===== config.mk =====
export PLATFORM = ihp-sg13g2
export DESIGN_NAME = decodificador_secded_flat
export DESIGN_NICKNAME = d
export VERILOG_FILES = /design/src/rtl/decodificador_secded_if.sv /design/src/rtl/decodificador_secded.sv /design/src/flat_wrapper.sv
export SDC_FILE = /design/constraint.sdc
export NUM_CORES = 1
export LEC_CHECK = 0
export BUFFER_PORTS_ARGS = -buffer_cell sg13g2_buf_2
export CAP_MARGIN = 0
export CORE_ASPECT_RATIO = 0.8
export CORE_UTILIZATION = 49
export CTS_CLUSTER_SIZE = 8
export DETAILED_ROUTE_END_ITERATION = 7
export PLACE_DENSITY = 0.75
export SYNTH_ARGS = -nofsm -noshare
export SYNTH_HDL_FRONTEND = slang
export SYNTH_SLANG_ARGS = --single-unit

===== constraint.sdc =====
create_clock -name clk -period 0.9 [get_ports clk]
set_input_delay 0.27 -clock clk [delete_from_list [all_inputs] [get_ports clk]]
set_output_delay 0.27 -clock clk [all_outputs]
set_load 0.01 [all_outputs]

===== src/rtl/decodificador_secded_if.sv =====
// decodificador_secded_if
// Groups the decoder's streaming and status signals into one bundle.
//   palabra_in, in_valid / in_ready   : upstream codeword handshake
//   dato_out, sindrome_out,
//   posicion_error, error_simple,
//   error_doble, out_valid / out_ready: downstream result handshake
//   clr_cnt, cnt_simple, cnt_doble     : status counters and their clear
// The master modport is the side that feeds codewords and consumes results.
// The slave modport is the decoder itself.
interface decodificador_secded_if #(
  parameter int CNT_W = 8
) ();
  logic [7:0]       palabra_in;
  logic             in_valid;
  logic             in_ready;
  logic [3:0]       dato_out;
  logic [3:0]       sindrome_out;
  logic [3:0]       posicion_error;
  logic             error_simple;
  logic             error_doble;
  logic             out_valid;
  logic             out_ready;
  logic             clr_cnt;
  logic [CNT_W-1:0] cnt_simple;
  logic [CNT_W-1:0] cnt_doble;

  modport master (
    output palabra_in, in_valid, out_ready, clr_cnt,
    input  in_ready, dato_out, sindrome_out, posicion_error,
           error_simple, error_doble, out_valid, cnt_simple, cnt_doble
  );

  modport slave (
    input  palabra_in, in_valid, out_ready, clr_cnt,
    output in_ready, dato_out, sindrome_out, posicion_error,
           error_simple, error_doble, out_valid, cnt_simple, cnt_doble
  );
endinterface


===== src/rtl/decodificador_secded.sv =====
// decodificador_secded
// Receiver side of the Hamming(7,4) + global parity (SECDED) link.
// The received byte is {p0,p1,w0,p2,w1,w2,w3,g0}, holding Hamming positions 1..8.
// Position k sits in bit 8-k.
// Single errors are corrected.
// Double errors are flagged, and the raw data is passed through unchanged.
// The datapath is a two-stage valid/ready pipeline with saturating error counters.
// Ports:
//   clk, rst_n : clock (rising edge) and asynchronous active-low reset
//   bus        : decodificador_secded_if.slave (codeword in, result out, counters)
module decodificador_secded #(
  parameter int CNT_W = 8
) (
  input logic                   clk,
  input logic                   rst_n,
  decodificador_secded_if.slave bus
);

  logic [2:0]       syn_in;
  logic             ge_in;
  logic [3:0]       dato_in;

  logic             s1_valid;
  logic [3:0]       s1_dato;
  logic [2:0]       s1_syn;
  logic             s1_ge;

  logic             s2_free;
  logic             out_hs;

  logic [3:0]       flip;
  logic [3:0]       dato_corr;
  logic [3:0]       pos_corr;
  logic             simple_corr;
  logic             doble_corr;

  logic             out_valid_q;
  logic [3:0]       dato_q;
  logic [3:0]       sind_q;
  logic [3:0]       pos_q;
  logic             simple_q;
  logic             doble_q;
  logic [CNT_W-1:0] cnt_simple_q;
  logic [CNT_W-1:0] cnt_doble_q;

  // Syndrome bits cover positions {1,3,5,7}, {2,3,6,7} and {4,5,6,7}.
  // Bit index = 8 - position.
  assign syn_in[0] = bus.palabra_in[7] ^ bus.palabra_in[5] ^ bus.palabra_in[3] ^ bus.palabra_in[1];
  assign syn_in[1] = bus.palabra_in[6] ^ bus.palabra_in[5] ^ bus.palabra_in[2] ^ bus.palabra_in[1];
  assign syn_in[2] = bus.palabra_in[4] ^ bus.palabra_in[3] ^ bus.palabra_in[2] ^ bus.palabra_in[1];
  assign ge_in     = ^bus.palabra_in;

  // The parity bits only matter through the syndrome.
  // Stage 1 therefore keeps just the raw data bits w0..w3 (positions 3,5,6,7).
  assign dato_in = {bus.palabra_in[5], bus.palabra_in[3], bus.palabra_in[2], bus.palabra_in[1]};

  // Stage 2 can load when it is empty or its result leaves this cycle.
  assign s2_free      = !out_valid_q || bus.out_ready;
  assign bus.in_ready = !s1_valid || s2_free;
  assign out_hs       = out_valid_q && bus.out_ready;

  always_ff @(posedge clk or negedge rst_n) begin
    if (!rst_n) begin
      s1_valid <= 1'b0;
      s1_dato  <= '0;
      s1_syn   <= '0;
      s1_ge    <= 1'b0;
    end else if (bus.in_ready) begin
      s1_valid <= bus.in_valid;
      if (bus.in_valid) begin
        s1_dato <= dato_in;
        s1_syn  <= syn_in;
        s1_ge   <= ge_in;
      end
    end
  end

  // Only a data position (3,5,6,7) flips a data bit.
  // A single error on a parity bit, or on g0 (syndrome 0), leaves the data intact.
  always_comb begin
    flip        = 4'b0000;
    simple_corr = s1_ge;
    doble_corr  = !s1_ge && (s1_syn != 3'd0);
    pos_corr    = 4'd0;
    if (s1_ge) begin
      pos_corr = (s1_syn == 3'd0) ? 4'd8 : {1'b0, s1_syn};
      case (s1_syn)
        3'd3:    flip = 4'b1000;
        3'd5:    flip = 4'b0100;
        3'd6:    flip = 4'b0010;
        3'd7:    flip = 4'b0001;
        default: flip = 4'b0000;
      endcase
    end
    dato_corr = s1_dato ^ flip;
  end

  always_ff @(posedge clk or negedge rst_n) begin
    if (!rst_n) begin
      out_valid_q <= 1'b0;
      dato_q      <= '0;
      sind_q      <= '0;
      pos_q       <= '0;
      simple_q    <= 1'b0;
      doble_q     <= 1'b0;
    end else if (s2_free) begin
      out_valid_q <= s1_valid;
      if (s1_valid) begin
        dato_q   <= dato_corr;
        sind_q   <= {s1_ge, s1_syn};
        pos_q    <= pos_corr;
        simple_q <= simple_corr;
        doble_q  <= doble_corr;
      end
    end
  end

  // The counters only count results actually delivered downstream.
  // A clear on the same cycle as an increment wins.
  always_ff @(posedge clk or negedge rst_n) begin
    if (!rst_n) begin
      cnt_simple_q <= '0;
      cnt_doble_q  <= '0;
    end else if (bus.clr_cnt) begin
      cnt_simple_q <= '0;
      cnt_doble_q  <= '0;
    end else if (out_hs) begin
      if (simple_q && (cnt_simple_q != {CNT_W{1'b1}})) cnt_simple_q <= cnt_simple_q + 1'b1;
      if (doble_q && (cnt_doble_q != {CNT_W{1'b1}}))   cnt_doble_q  <= cnt_doble_q + 1'b1;
    end
  end

  assign bus.out_valid      = out_valid_q;
  assign bus.dato_out       = dato_q;
  assign bus.sindrome_out   = sind_q;
  assign bus.posicion_error = pos_q;
  assign bus.error_simple   = simple_q;
  assign bus.error_doble    = doble_q;
  assign bus.cnt_simple     = cnt_simple_q;
  assign bus.cnt_doble      = cnt_doble_q;

endmodule


===== src/flat_wrapper.sv =====
// flat-port wrapper written by rule: the top's interface ports become plain ports
module decodificador_secded_flat 
#(
  parameter int CNT_W = 8
)
  (clk, rst_n, bus_palabra_in, bus_in_valid, bus_out_ready, bus_clr_cnt, bus_in_ready, bus_dato_out, bus_sindrome_out, bus_posicion_error, bus_error_simple, bus_error_doble, bus_out_valid, bus_cnt_simple, bus_cnt_doble);
  decodificador_secded_if #(.CNT_W(CNT_W)) bus_i ();
  input logic clk;
  input logic rst_n;
  input wire logic [$bits(bus_i.palabra_in)-1:0] bus_palabra_in;
  input wire logic [$bits(bus_i.in_valid)-1:0] bus_in_valid;
  input wire logic [$bits(bus_i.out_ready)-1:0] bus_out_ready;
  input wire logic [$bits(bus_i.clr_cnt)-1:0] bus_clr_cnt;
  output wire logic [$bits(bus_i.in_ready)-1:0] bus_in_ready;
  output wire logic [$bits(bus_i.dato_out)-1:0] bus_dato_out;
  output wire logic [$bits(bus_i.sindrome_out)-1:0] bus_sindrome_out;
  output wire logic [$bits(bus_i.posicion_error)-1:0] bus_posicion_error;
  output wire logic [$bits(bus_i.error_simple)-1:0] bus_error_simple;
  output wire logic [$bits(bus_i.error_doble)-1:0] bus_error_doble;
  output wire logic [$bits(bus_i.out_valid)-1:0] bus_out_valid;
  output wire logic [$bits(bus_i.cnt_simple)-1:0] bus_cnt_simple;
  output wire logic [$bits(bus_i.cnt_doble)-1:0] bus_cnt_doble;
  assign bus_i.palabra_in = bus_palabra_in;
  assign bus_i.in_valid = bus_in_valid;
  assign bus_i.out_ready = bus_out_ready;
  assign bus_i.clr_cnt = bus_clr_cnt;
  assign bus_in_ready = bus_i.in_ready;
  assign bus_dato_out = bus_i.dato_out;
  assign bus_sindrome_out = bus_i.sindrome_out;
  assign bus_posicion_error = bus_i.posicion_error;
  assign bus_error_simple = bus_i.error_simple;
  assign bus_error_doble = bus_i.error_doble;
  assign bus_out_valid = bus_i.out_valid;
  assign bus_cnt_simple = bus_i.cnt_simple;
  assign bus_cnt_doble = bus_i.cnt_doble;
  decodificador_secded #(.CNT_W(CNT_W)) u_core (.clk(clk), .rst_n(rst_n), .bus(bus_i));
endmodule

==> results of run 1 <==
-- worst register-to-register path: stages, from the launching register on --
cell,delay [ns]
dfrbpq_2,0.19
buf_2,0.10
nand4_1,0.10
buf_2,0.11
nor3_2,0.17
and2_1,0.15
nor3_2,0.03
-- registers in the layout, indices dropped and copies added, names as in the netlist --
| signal | count |
|---|---|
| u_core.bus.cnt_simple | 8 |
| u_core.s1_syn | 3 |
| u_core.bus.error_simple | 1 |
| u_core.s1_ge | 1 |
| u_core.bus.cnt_doble | 8 |
| u_core.bus.error_doble | 1 |
| u_core.bus.sindrome_out | 3 |
| u_core.s1_dato | 4 |
| u_core.bus.out_valid | 1 |
| u_core.s1_valid | 1 |
| u_core.bus.posicion_error | 4 |
| u_core.bus.dato_out | 4 |
-- metal layers --
metal / up-vias / global-route usage [%] / share of wire, %
Metal5: - / 0 / 0
Metal3: 14 / 10.9 / 46
Metal2: 728 / 14.8 / 52
Metal4: 0 / 0 / 1.1
Metal1: 878 / - / -
-- stage by stage --
step                      worst slack [ns]  hold WS, ns  power (W)
final                              -0.0636        0.229    0.00450
after global routing                -0.122        0.208    0.00471
after CTS                          -0.0890        0.220    0.00448
after detailed placement            -0.144        0.279    0.00363
after global placement              -0.111        0.273    0.00361
after floorplan                    -0.0147        0.283    0.00323
-- logic make-up after synthesis --
kind of cell / count (synthesis) / share of synthesized area (%)
xor gates and xnor gates: 15 / 6.41
AOI/OAI and AO/OA: 33 / 9.19
DFF: 39 / 56.3
buffers and inverters: 13 / 2.72
muxes: 9 / 4.81
and+or+nand+nor: 76 / 20.6
-- power by group through the flow --
| stage | sequential (W) | clock (W) | combinational, W |
|---|---|---|---|
| floorplan | 0.00289 | 0 | 0.000339 |
| global placement | 0.00287 | 0 | 0.000743 |
| detailed placement | 0.00287 | 0 | 0.000760 |
| CTS | 0.00284 | 0.000848 | 0.000790 |
| global route | 0.00287 | 0.000922 | 0.000911 |
| finish | 0.00285 | 0.000827 | 0.000823 |
-- area by class of cell --
type	count	area, sq um	area share [%]
clock buffer	15	174	3.83
sequential	39	1920	42.3
clock inverter	1	5.44	0.120
inverter	7	38.1	0.838
multi-input combinational	133	1430	31.4
timing repair buffer	96	978	21.5
-- cell usage after synthesis, drive strengths merged, types with 6 or more instances --
library cell / n
dfrbpq: 39
buf: 6
o21ai: 16
a21oi: 14
nor2b: 6
xor2: 6
nand4: 6
nand2: 22
inv: 7
xnor2: 9
nor2: 10
nor3: 11
mux2: 9
nand3: 9
-- worst paths after layout --
path / from / end / slack [ns] / cells past startpoint
max in group asynchronous: rst_n / u_core.s1_syn[2] / 0.38 / 2
min reg2reg: u_core.bus.sindrome_out[1] / u_core.bus.sindrome_out[1] / 0.29 / 2
min: bus_in_valid / u_core.s1_valid / 0.23 / 2
max reg2reg: u_core.bus.out_valid / u_core.bus.cnt_doble[6] / -0.05 / 6
max: u_core.bus.out_valid / bus_in_ready / -0.06 / 3
min in group asynchronous: rst_n / u_core.bus.dato_out[2] / 0.34 / 1
-- what timing repair did --
item                       CTS  global route
setup buffers               12             5
hold buffers                 0             0
gates cloned                 0             0
pin swaps                    7            12
setup endpoints to repair   11            37
gates resized for setup     10            20
==> run summary, run 1 <==
Design area: 0.00455 sq mm
Htree depth: 3
Failing checks: negative setup slack
Final setup TNS: -0.363 ns
Wire length on Metal3: 2850 microns
Starting density of the core: 51.0%
Unique masters post-synth: 26
Vias in the first global route: 1749
Antenna Cells: 0
DRT Metal2 WL: 3210 microns
CTS tree: built
Area contributors post-synth: dfrbpq_1 (56%), mux2_1 (4.8%), nand2_1 (4.5%)
Crit path time final: 0.964 ns
Area Overhead vs Synth: 33.9%
1st-iter DRT viols: 49
WP data arrival: 0.69 ns
Leakage: 164 nW
Yosys top cell by area: dfrbpq_1
WL final: 6130 microns
Hold Crit Class: input pin to flop
Outcome: complete, but fails checks
Root Driver: buf_4
Worst path top cell family by delay: flip-flops
I/O pin total: 45
Cell Chain, Critical Path: nand3b_1 -> buf_2 -> buf_8
Final setup viols: 12
Critical Path RT: 0.63 ns
First-pass GRT wire length: 10100 microns
Number of nets with antenna violations after routing: 0
Vias per cell: 5.57
Slowest stage cell, crit path: dfrbpq_2
Initial antenna violation count: 0
#FFs+latches synth: 39
Main flop type after synthesis: dfrbpq_1
Max FO, Critical Path: 2
Die Y: 109 microns
Total Routing Usage GR: 6.34%
Die area: 0.0140 sq mm
CTS Buf Count: 9
Max Root-Sink Buffers: 2
MaxCap Viol Count: 0
Top cell type's share of synthesized area: 56.3%
Share of power burned in registers: 63.3%
Switching Fraction: 20.0%
Pint: 0.00360 W
Post-layout util: 68.3%
Ratio of final minimum period to clock period: 107%
Post-synthesis cell area: 0.00340 sq mm
Final Skew: 0.00662 ns
Clock latency on the worst-skew pair: 0.22 ns
Worst IR drop on VDD: 8.84 mV
Register area share after synthesis: 56.3%
Final Hold Vio Count: 0
Critical setup path kind: flop to output port
# Taps: 0
Most common cell after layout, fill and taps aside: buf_2
# fillers: 318
Pwr dens: 990 mW/mm^2
Max-fanout violation count: 0
# port buffers: 44
Mapped Cells: 185
Worst path bufs/invs: 2
Clock Sinks: 39
Unrepaired setup endpoints after global routing: true
Final std cells w/o fill: 291
GP Congestion: 0.515
Worst setup SP type: flop
Core area: 0.00665 sq mm
Share of cells above drive strength 1: 33.3%
Reg clk slew, reported paths: 0.04 ns
Row count: 19
Clock network power share: 18.4%
Syn. warnings: 1
WL per Instance: 21.1 microns
Worst path max stage delay: 0.19 ns
Slew Viols, Final: 0
DP Area: 0.00416 sq mm
Max Clk Rate: 1040 MHz
Worst-margin pin slew: 0.181 ns
Final HPWL DP: 4800 microns
DR WL Metal4: 68 microns
Most frequent cells in the layout: buf_2 (56), buf_1 (35), dfrbpq_1 (32)
DRC Markers: 0
Final net count: 299
Mapped Nets: 198
CP Capture Type: output port
Final Worst Setup Slack: -0.0636 ns
Total gr overflow: 0
DP Cell Count: 265
Combinational share of power: 18.3%
Slew HR: 92.8%
Vias: 1620
Sw power: 0.000901 W
Die W: 128 microns
Post-synthesis area per instance: 18.4 sq um
TritonRoute pass-1 iters: 4
Largest net degree at the start of global routing: 9
Note: power is estimated with default switching activity, not from simulation.
==> run 2: changes to the inputs <==
ABC_AREA = 1   (was not set)
CTS_BUF_LIST = sg13g2_buf_4 sg13g2_buf_8 sg13g2_buf_16   (was not set)
==> run summary, run 2 <==
Outcome: complete, but fails checks (unchanged)
Failing checks: negative setup slack (unchanged)
Area Overhead vs Synth: 31.2% (was 33.9%)
Slew HR: 94.1% (was 92.8%)
Starting density of the core: 52.2% (was 51.0%)
Die W: 130 microns (was 128 microns)
WP data arrival: 0.65 ns (was 0.69 ns)
Worst setup SP type: flop (unchanged)
Unique masters post-synth: 20 (was 26)
Number of nets with antenna violations after routing: 0 (unchanged)
CP Capture Type: output port (unchanged)
Critical Path RT: 0.63 ns (about the same)
WL final: 6690 microns (was 6130 microns)
Hold slack final: 0.255 ns (was 0.229 ns)
Antenna Cells: 0 (unchanged)
Most frequent cells in the layout: buf_2 (58), nand2_1 (31), dfrbpq_1 (29) (was buf_2 (56), buf_1 (35), dfrbpq_1 (32))
WL per Instance: 21.0 microns (was 21.1 microns)
Pwr dens: 977 mW/mm^2 (was 990 mW/mm^2)
Largest net degree at the start of global routing: 9 (unchanged)
Hold-fix buffers at CTS: 0 (unchanged)
Post-synthesis area per instance: 16.3 sq um (was 18.4 sq um)
Max Root-Sink Buffers: 2 (unchanged)
Yosys top cell by area: dfrbpq_1 (unchanged)
Main flop type after synthesis: dfrbpq_1 (unchanged)
# Taps: 0 (unchanged)
# fillers: 345 (was 318)
First-pass GRT wire length: 10400 microns (was 10100 microns)
Slew Viols, Final: 0 (unchanged)
Max Clk Rate: 1080 MHz (was 1040 MHz)
Final setup viols: 8 (was 12)
Vias per cell: 5.36 (was 5.57)
Worst IR drop on VDD: 9.41 mV (was 8.84 mV)
MaxCap Viol Count: 0 (unchanged)
Max-fanout violation count: 0 (unchanged)
Critical setup path kind: flop to output port (unchanged)
GP Congestion: 0.476 (was 0.515)
Die area: 0.0145 sq mm (was 0.0140 sq mm)
DP Area: 0.00427 sq mm (was 0.00416 sq mm)
Clock Sinks: 39 (unchanged)
DRC Markers: 0 (unchanged)
Die Y: 111 microns (was 109 microns)
Final HPWL DP: 5140 microns (was 4800 microns)
Row count: 19 (unchanged)
TritonRoute pass-1 iters: 4 (unchanged)
Leakage: 162 nW (was 164 nW)
Commonest cells in the netlist: dfrbpq_1 (39), nand2_1 (39), inv_1 (23) (was dfrbpq_1 (39), nand2_1 (21), o21ai_1 (16))
Post-layout util: 68.5% (was 68.3%)
Final net count: 327 (was 299)
Pre-CTS setup slack: -0.101 ns (was -0.144 ns)
CTS tree: built (unchanged)
Hold Crit Class: input pin to flop (unchanged)
1st-iter DRT viols: 61 (was 49)
Worst-margin pin slew: 0.149 ns (was 0.181 ns)
Post-synthesis cell area: 0.00356 sq mm (was 0.00340 sq mm)
Design area: 0.00467 sq mm (was 0.00455 sq mm)
Mapped Cells: 219 (was 185)
Total Routing Usage GR: 6.44% (was 6.34%)
Share of cells above drive strength 1: 35.4% (was 33.3%)
Mapped Nets: 232 (was 198)
Reg clk slew, reported paths: 0.04 ns (about the same)
Crit path time final: 0.925 ns (was 0.964 ns)
Syn. warnings: 1 (unchanged)
Htree depth: 3 (unchanged)
# port buffers: 44 (unchanged)
Max FO, Critical Path: 2 (unchanged)
Initial antenna violation count: 0 (unchanged)
Top cell type's share of synthesized area: 53.6% (was 56.3%)
Most common cell after layout, fill and taps aside: buf_2 (unchanged)
Area contributors post-synth: dfrbpq_1 (54%), nand2_1 (7.9%), xnor2_1 (6.9%) (was dfrbpq_1 (56%), mux2_1 (4.8%), nand2_1 (4.5%))
Clock latency on the worst-skew pair: 0.22 ns (about the same)
I/O pin total: 45 (unchanged)
Ratio of final minimum period to clock period: 103% (was 107%)
Vias: 1709 (was 1620)
#FFs+latches synth: 39 (unchanged)
Core area: 0.00683 sq mm (was 0.00665 sq mm)
Register area share after synthesis: 53.6% (was 56.3%)
Unrepaired setup endpoints after global routing: true (unchanged)
Vias in the first global route: 1774 (was 1749)
Final Hold Vio Count: 0 (unchanged)
CTS Buf Count: 9 (unchanged)
Total gr overflow: 0 (unchanged)
Final Skew: 0.00725 ns (was 0.00662 ns)
Final Worst Setup Slack: -0.0246 ns (was -0.0636 ns)
Root Driver: buf_4 (unchanged)
==> run 2: logic make-up after synthesis <==
family	count (synthesis)	share of synthesized area, %
and+or+nand+nor	99	24.0
DFF	39	53.6
buffers and inverters	32	5.45
AOI/OAI and AO/OA	23	5.96
xor gates and xnor gates	22	8.96
muxes	4	2.04
==> run 2: metrics by stage <==
| stage | total power [W] | TNS (ns) | std cells |
|---|---|---|---|
| floorplan | 0.00327 | -0.618 | 219 |
| global placement | 0.00367 | -0.744 | 298 |
| detailed placement | 0.00369 | -1.28 | 298 |
| CTS | 0.00451 | -0.0769 | 318 |
| global route | 0.00480 | -1.18 | 319 |
| finish | 0.00457 | -0.0789 | 319 |
==> run 2: layout make-up <==
cell class,count,area (sq um),share of cell area [%]
clock buffers,9,131,2.80
clock inverters,7,38.1,0.815
inverters,23,129,2.76
multi-input cells,148,1520,32.6
flip-flops and latches,39,1930,41.3
repair buffers,93,925,19.8
==> run 2: repair_timing <==
action                                  in CTS  in global routing
pin swaps                                    4                  4
setup buffers                                5                  2
endpoints found under the setup margin      16                 48
resized for setup                           10                 32
==> run 2: power by group <==
group          internal (W)  switching, W
sequential          0.00274      0.000130
clock              0.000390      0.000406
combinational      0.000449      0.000450
==> run 2: final timing paths <==
kind	slack, ns	startpoint	endpoint	cells after the start
setup / recovery	-0.02	u_core.s1_valid	bus_in_ready	2
min in group asynchronous	0.30	rst_n	u_core.s1_dato[1]	1
hold reg to reg	0.29	u_core.bus.posicion_error[3]	u_core.bus.posicion_error[3]	2
max in group asynchronous	0.39	rst_n	u_core.bus.cnt_simple[1]	2
hold / removal	0.26	bus_palabra_in[5]	u_core.s1_dato[3]	2
setup reg to reg	-0.02	u_core.bus.cnt_doble[0]	u_core.bus.cnt_doble[3]	6
==> run 2: worst max-delay path: stages, from the launching register on <==
cell and delay [ns]:
dfrbpq_1 0.19, nand3_1 0.13, buf_2 0.12
==> run 2: layer usage <==
metal	wire length [microns]	track usage [%]
Metal5	18	0
Metal4	187	0.132
Metal3	3080	11.1
Metal2	3400	15.0
==> run 3: changes to the inputs <==
--- a/config.mk
+++ b/config.mk
@@ -11,3 +11,3 @@
 export CORE_ASPECT_RATIO = 0.8
-export CORE_UTILIZATION = 49
+export CORE_UTILIZATION = 59
 export CTS_BUF_LIST = sg13g2_buf_4 sg13g2_buf_8 sg13g2_buf_16
@@ -15,3 +15,3 @@
 export DETAILED_ROUTE_END_ITERATION = 7
-export PLACE_DENSITY = 0.75
+export PLACE_DENSITY = 0.85
 export SYNTH_ARGS = -nofsm -noshare
==> constraint.sdc (replaced) <==
create_clock -name clk -period 1.1 [get_ports clk]
set_input_delay 0.22 -clock clk [delete_from_list [all_inputs] [get_ports clk]]
set_output_delay 0.22 -clock clk [all_outputs]
set_load 0.01 [all_outputs]
==> run summary, run 3 (synthesis gave the netlist of run 2 again) <==
Die area: 0.0127 sq mm (was 0.0145 sq mm)
Final Worst Setup Slack: 0.0862 ns (was -0.0246 ns)
Initial antenna violation count: 0 (unchanged)
Total Routing Usage GR: 7.37% (was 6.44%)
Final Skew: 0.00349 ns (was 0.00725 ns)
Final setup viols: 0 (was 8)
WL per Instance: 22.8 microns (was 21.0 microns)
Pre-CTS setup slack: 0.0849 ns (was -0.101 ns)
Hold slack final: 0.215 ns (was 0.255 ns)
Crit path time final: 1.01 ns
Max FO, Critical Path: 4 (was 2)
Final net count: 298 (was 327)
Max-fanout violation count: 0 (unchanged)
Vias: 1645 (was 1709)
Core area: 0.00588 sq mm (was 0.00683 sq mm)
Pwr dens: 843 mW/mm^2 (was 977 mW/mm^2)
Outcome: finished clean (was complete, but fails checks)
R2R Path Start: u_core.bus.cnt_simple[1] (was u_core.bus.cnt_doble[0])
CTS Buf Count: 9 (unchanged)
Final HPWL DP: 5070 microns (was 5140 microns)
Vias in the first global route: 1673 (was 1774)
Row count: 18 (was 19)
WL final: 6490 microns (was 6690 microns)
CTS tree: built (unchanged)
Post-layout util: 71.5% (was 68.5%)
Worst IR drop on VDD: 4.96 mV (was 9.41 mV)
Area of the multi-input gates: 0.00147 sq mm (was 0.00152 sq mm)
TritonRoute pass-1 iters: 4 (unchanged)
Reg clk slew, reported paths: 0.04 ns (about the same)
Share of cells above drive strength 1: 23.6% (was 35.4%)
Clock latency on the worst-skew pair: 0.22 ns (about the same)
Total gr overflow: 0 (unchanged)
Hold Crit Class: input pin to flop (unchanged)
Vias per cell: 5.79 (was 5.36)
Number of nets with antenna violations after routing: 0 (unchanged)
Starting density of the core: 60.6% (was 52.2%)
Most frequent cells in the layout: buf_2 (45), nand2_1 (38), dfrbpq_1 (38) (was buf_2 (58), nand2_1 (31), dfrbpq_1 (29))
# port buffers: 44 (unchanged)
MaxCap Viol Count: 0 (unchanged)
DRC Markers: 0 (unchanged)
Die W: 122 microns (was 130 microns)
# Taps: 0 (unchanged)
Critical setup path kind: flop to flop (was flop to output port)
Leakage: 125 nW (was 162 nW)
Critical Path RT: 1.20 ns (was 0.63 ns)
Slew HR: 90.7% (was 94.1%)
1st-iter DRT viols: 74 (was 61)
Reg2Reg Capture Point: u_core.bus.cnt_simple[6] (was u_core.bus.cnt_doble[3])
I/O pin total: 45 (unchanged)
Ratio of final minimum period to clock period: 92.2%
Most common cell after layout, fill and taps aside: buf_2 (unchanged)
Design area: 0.00421 sq mm (was 0.00467 sq mm)
Antenna Cells: 0 (unchanged)
Register area: 0.00191 sq mm (was 0.00193 sq mm)
Htree depth: 3 (unchanged)
Hold depth: 2 (unchanged)
Clock Sinks: 39 (unchanged)
WHS Endpoint: u_core.s1_dato[2] (was u_core.s1_dato[3])
CP Capture Type: flop (was output port)
Die Y: 105 microns (was 111 microns)
Area Overhead vs Synth: 18.0% (was 31.2%)
First-pass GRT wire length: 10400 microns (about the same)
Root Driver: buf_4 (unchanged)
Slew Viols, Final: 0 (unchanged)
GP Congestion: 0.492 (was 0.476)
Final Hold Vio Count: 0 (unchanged)
FF-to-FF setup slack: 0.09 ns (was -0.02 ns)
# fillers: 289 (was 345)
DP Area: 0.00405 sq mm (was 0.00427 sq mm)
Largest net degree at the start of global routing: 9 (unchanged)
Max Clk Rate: 986 MHz
Worst setup SP type: flop (unchanged)
FF-to-FF path depth: 8 (was 6)
Worst-margin pin slew: 0.233 ns (was 0.149 ns)
Min-Delay Startpoint: bus_palabra_in[3] (was bus_palabra_in[5])
Max Root-Sink Buffers: 2 (unchanged)
WP data arrival: 1.11 ns (was 0.65 ns)
==> run 3: cell types whose count changed in the layout (fill, tap and decap cells not counted), moves of 3 or more <==
cell and change:
nand2_1 +7, dfrbpq_1 +9, nor3_1 +3, nor3_2 -3, inv_1 -4, buf_1 -7, buf_8 -7, nand2_2 -7
buf_2 -13, dfrbpq_2 -9
==> run 3: worst max-delay path by stage <==
| stage | end | slack [ns] | cells past startpoint | from |
|---|---|---|---|---|
| 2_1_floorplan | u_core.bus.cnt_simple[3] | 0.13 | 7 | u_core.bus.cnt_simple[0] |
| 3_3_place_gp | u_core.s1_syn[2] | 0.13 | 8 | bus_out_ready |
| 3_5_place_dp | u_core.bus.cnt_simple[6] | 0.08 | 8 | u_core.bus.cnt_simple[1] |
| 4_1_cts | u_core.bus.cnt_simple[6] | 0.07 | 8 | u_core.bus.cnt_simple[1] |
| 5_1_grt | u_core.bus.cnt_simple[6] | -0.02 | 8 | u_core.bus.cnt_simple[1] |
| 6_report | u_core.bus.cnt_simple[6] | 0.09 | 8 | u_core.bus.cnt_simple[1] |
==> run 3: timing repair <==
item	CTS	global route
resized for setup	0	4
setup buffers	0	1
endpoints found under the setup margin	0	4
hold buffers	0	0
==> run 3: metrics by stage <==
| stage | total power [W] | TNS, ns | cells |
|---|---|---|---|
| 2_1_floorplan | 0.00267 | 0 | 219 |
| 3_3_place_gp | 0.00294 | 0 | 273 |
| 3_5_place_dp | 0.00297 | 0 | 273 |
| 4_1_cts | 0.00357 | 0 | 283 |
| 5_1_grt | 0.00370 | -0.0231 | 284 |
| 6_report | 0.00355 | 0 | 284 |
==> run 3: cell type report <==
| type | count | area share [%] |
|---|---|---|
| Clock buffer | 9 | 3.11 |
| Clock inverter | 1 | 0.129 |
| Inverter | 23 | 2.98 |
| Multi-Input combinational cell | 148 | 34.9 |
| Sequential cell | 39 | 45.5 |
| Timing Repair Buffer | 64 | 13.4 |
==> run 3: where the power goes <==
group,switching [W],internal (W),total (W)
sequential,0.000125,0.00224,0.00236
clock,0.000297,0.000302,0.000599
combinational,0.000320,0.000264,0.000584
==> run 3: per-layer routing <==
| layer | share of wire (%) | global-route usage (%) | wire, microns | up-vias |
|---|---|---|---|---|
| Metal4 | 1.8 | 0.147 | 120 | 0 |
| Metal3 | 45 | 11.6 | 2950 | 29 |
| Metal1 | - | - | - | 872 |
| Metal5 | 0 | 0 | 0 | - |
| Metal2 | 53 | 18.4 | 3420 | 744 |
==> run 3: critical path, cell delays in order (launching register included) <==
cell	delay [ns]
dfrbpq_2	0.21
nand2_2	0.08
nor3_2	0.16
nand2_1	0.11
nor2b_2	0.08
nand2_1	0.08
nand2b_1	0.06
nand2_1	0.05
nor2_1	0.05
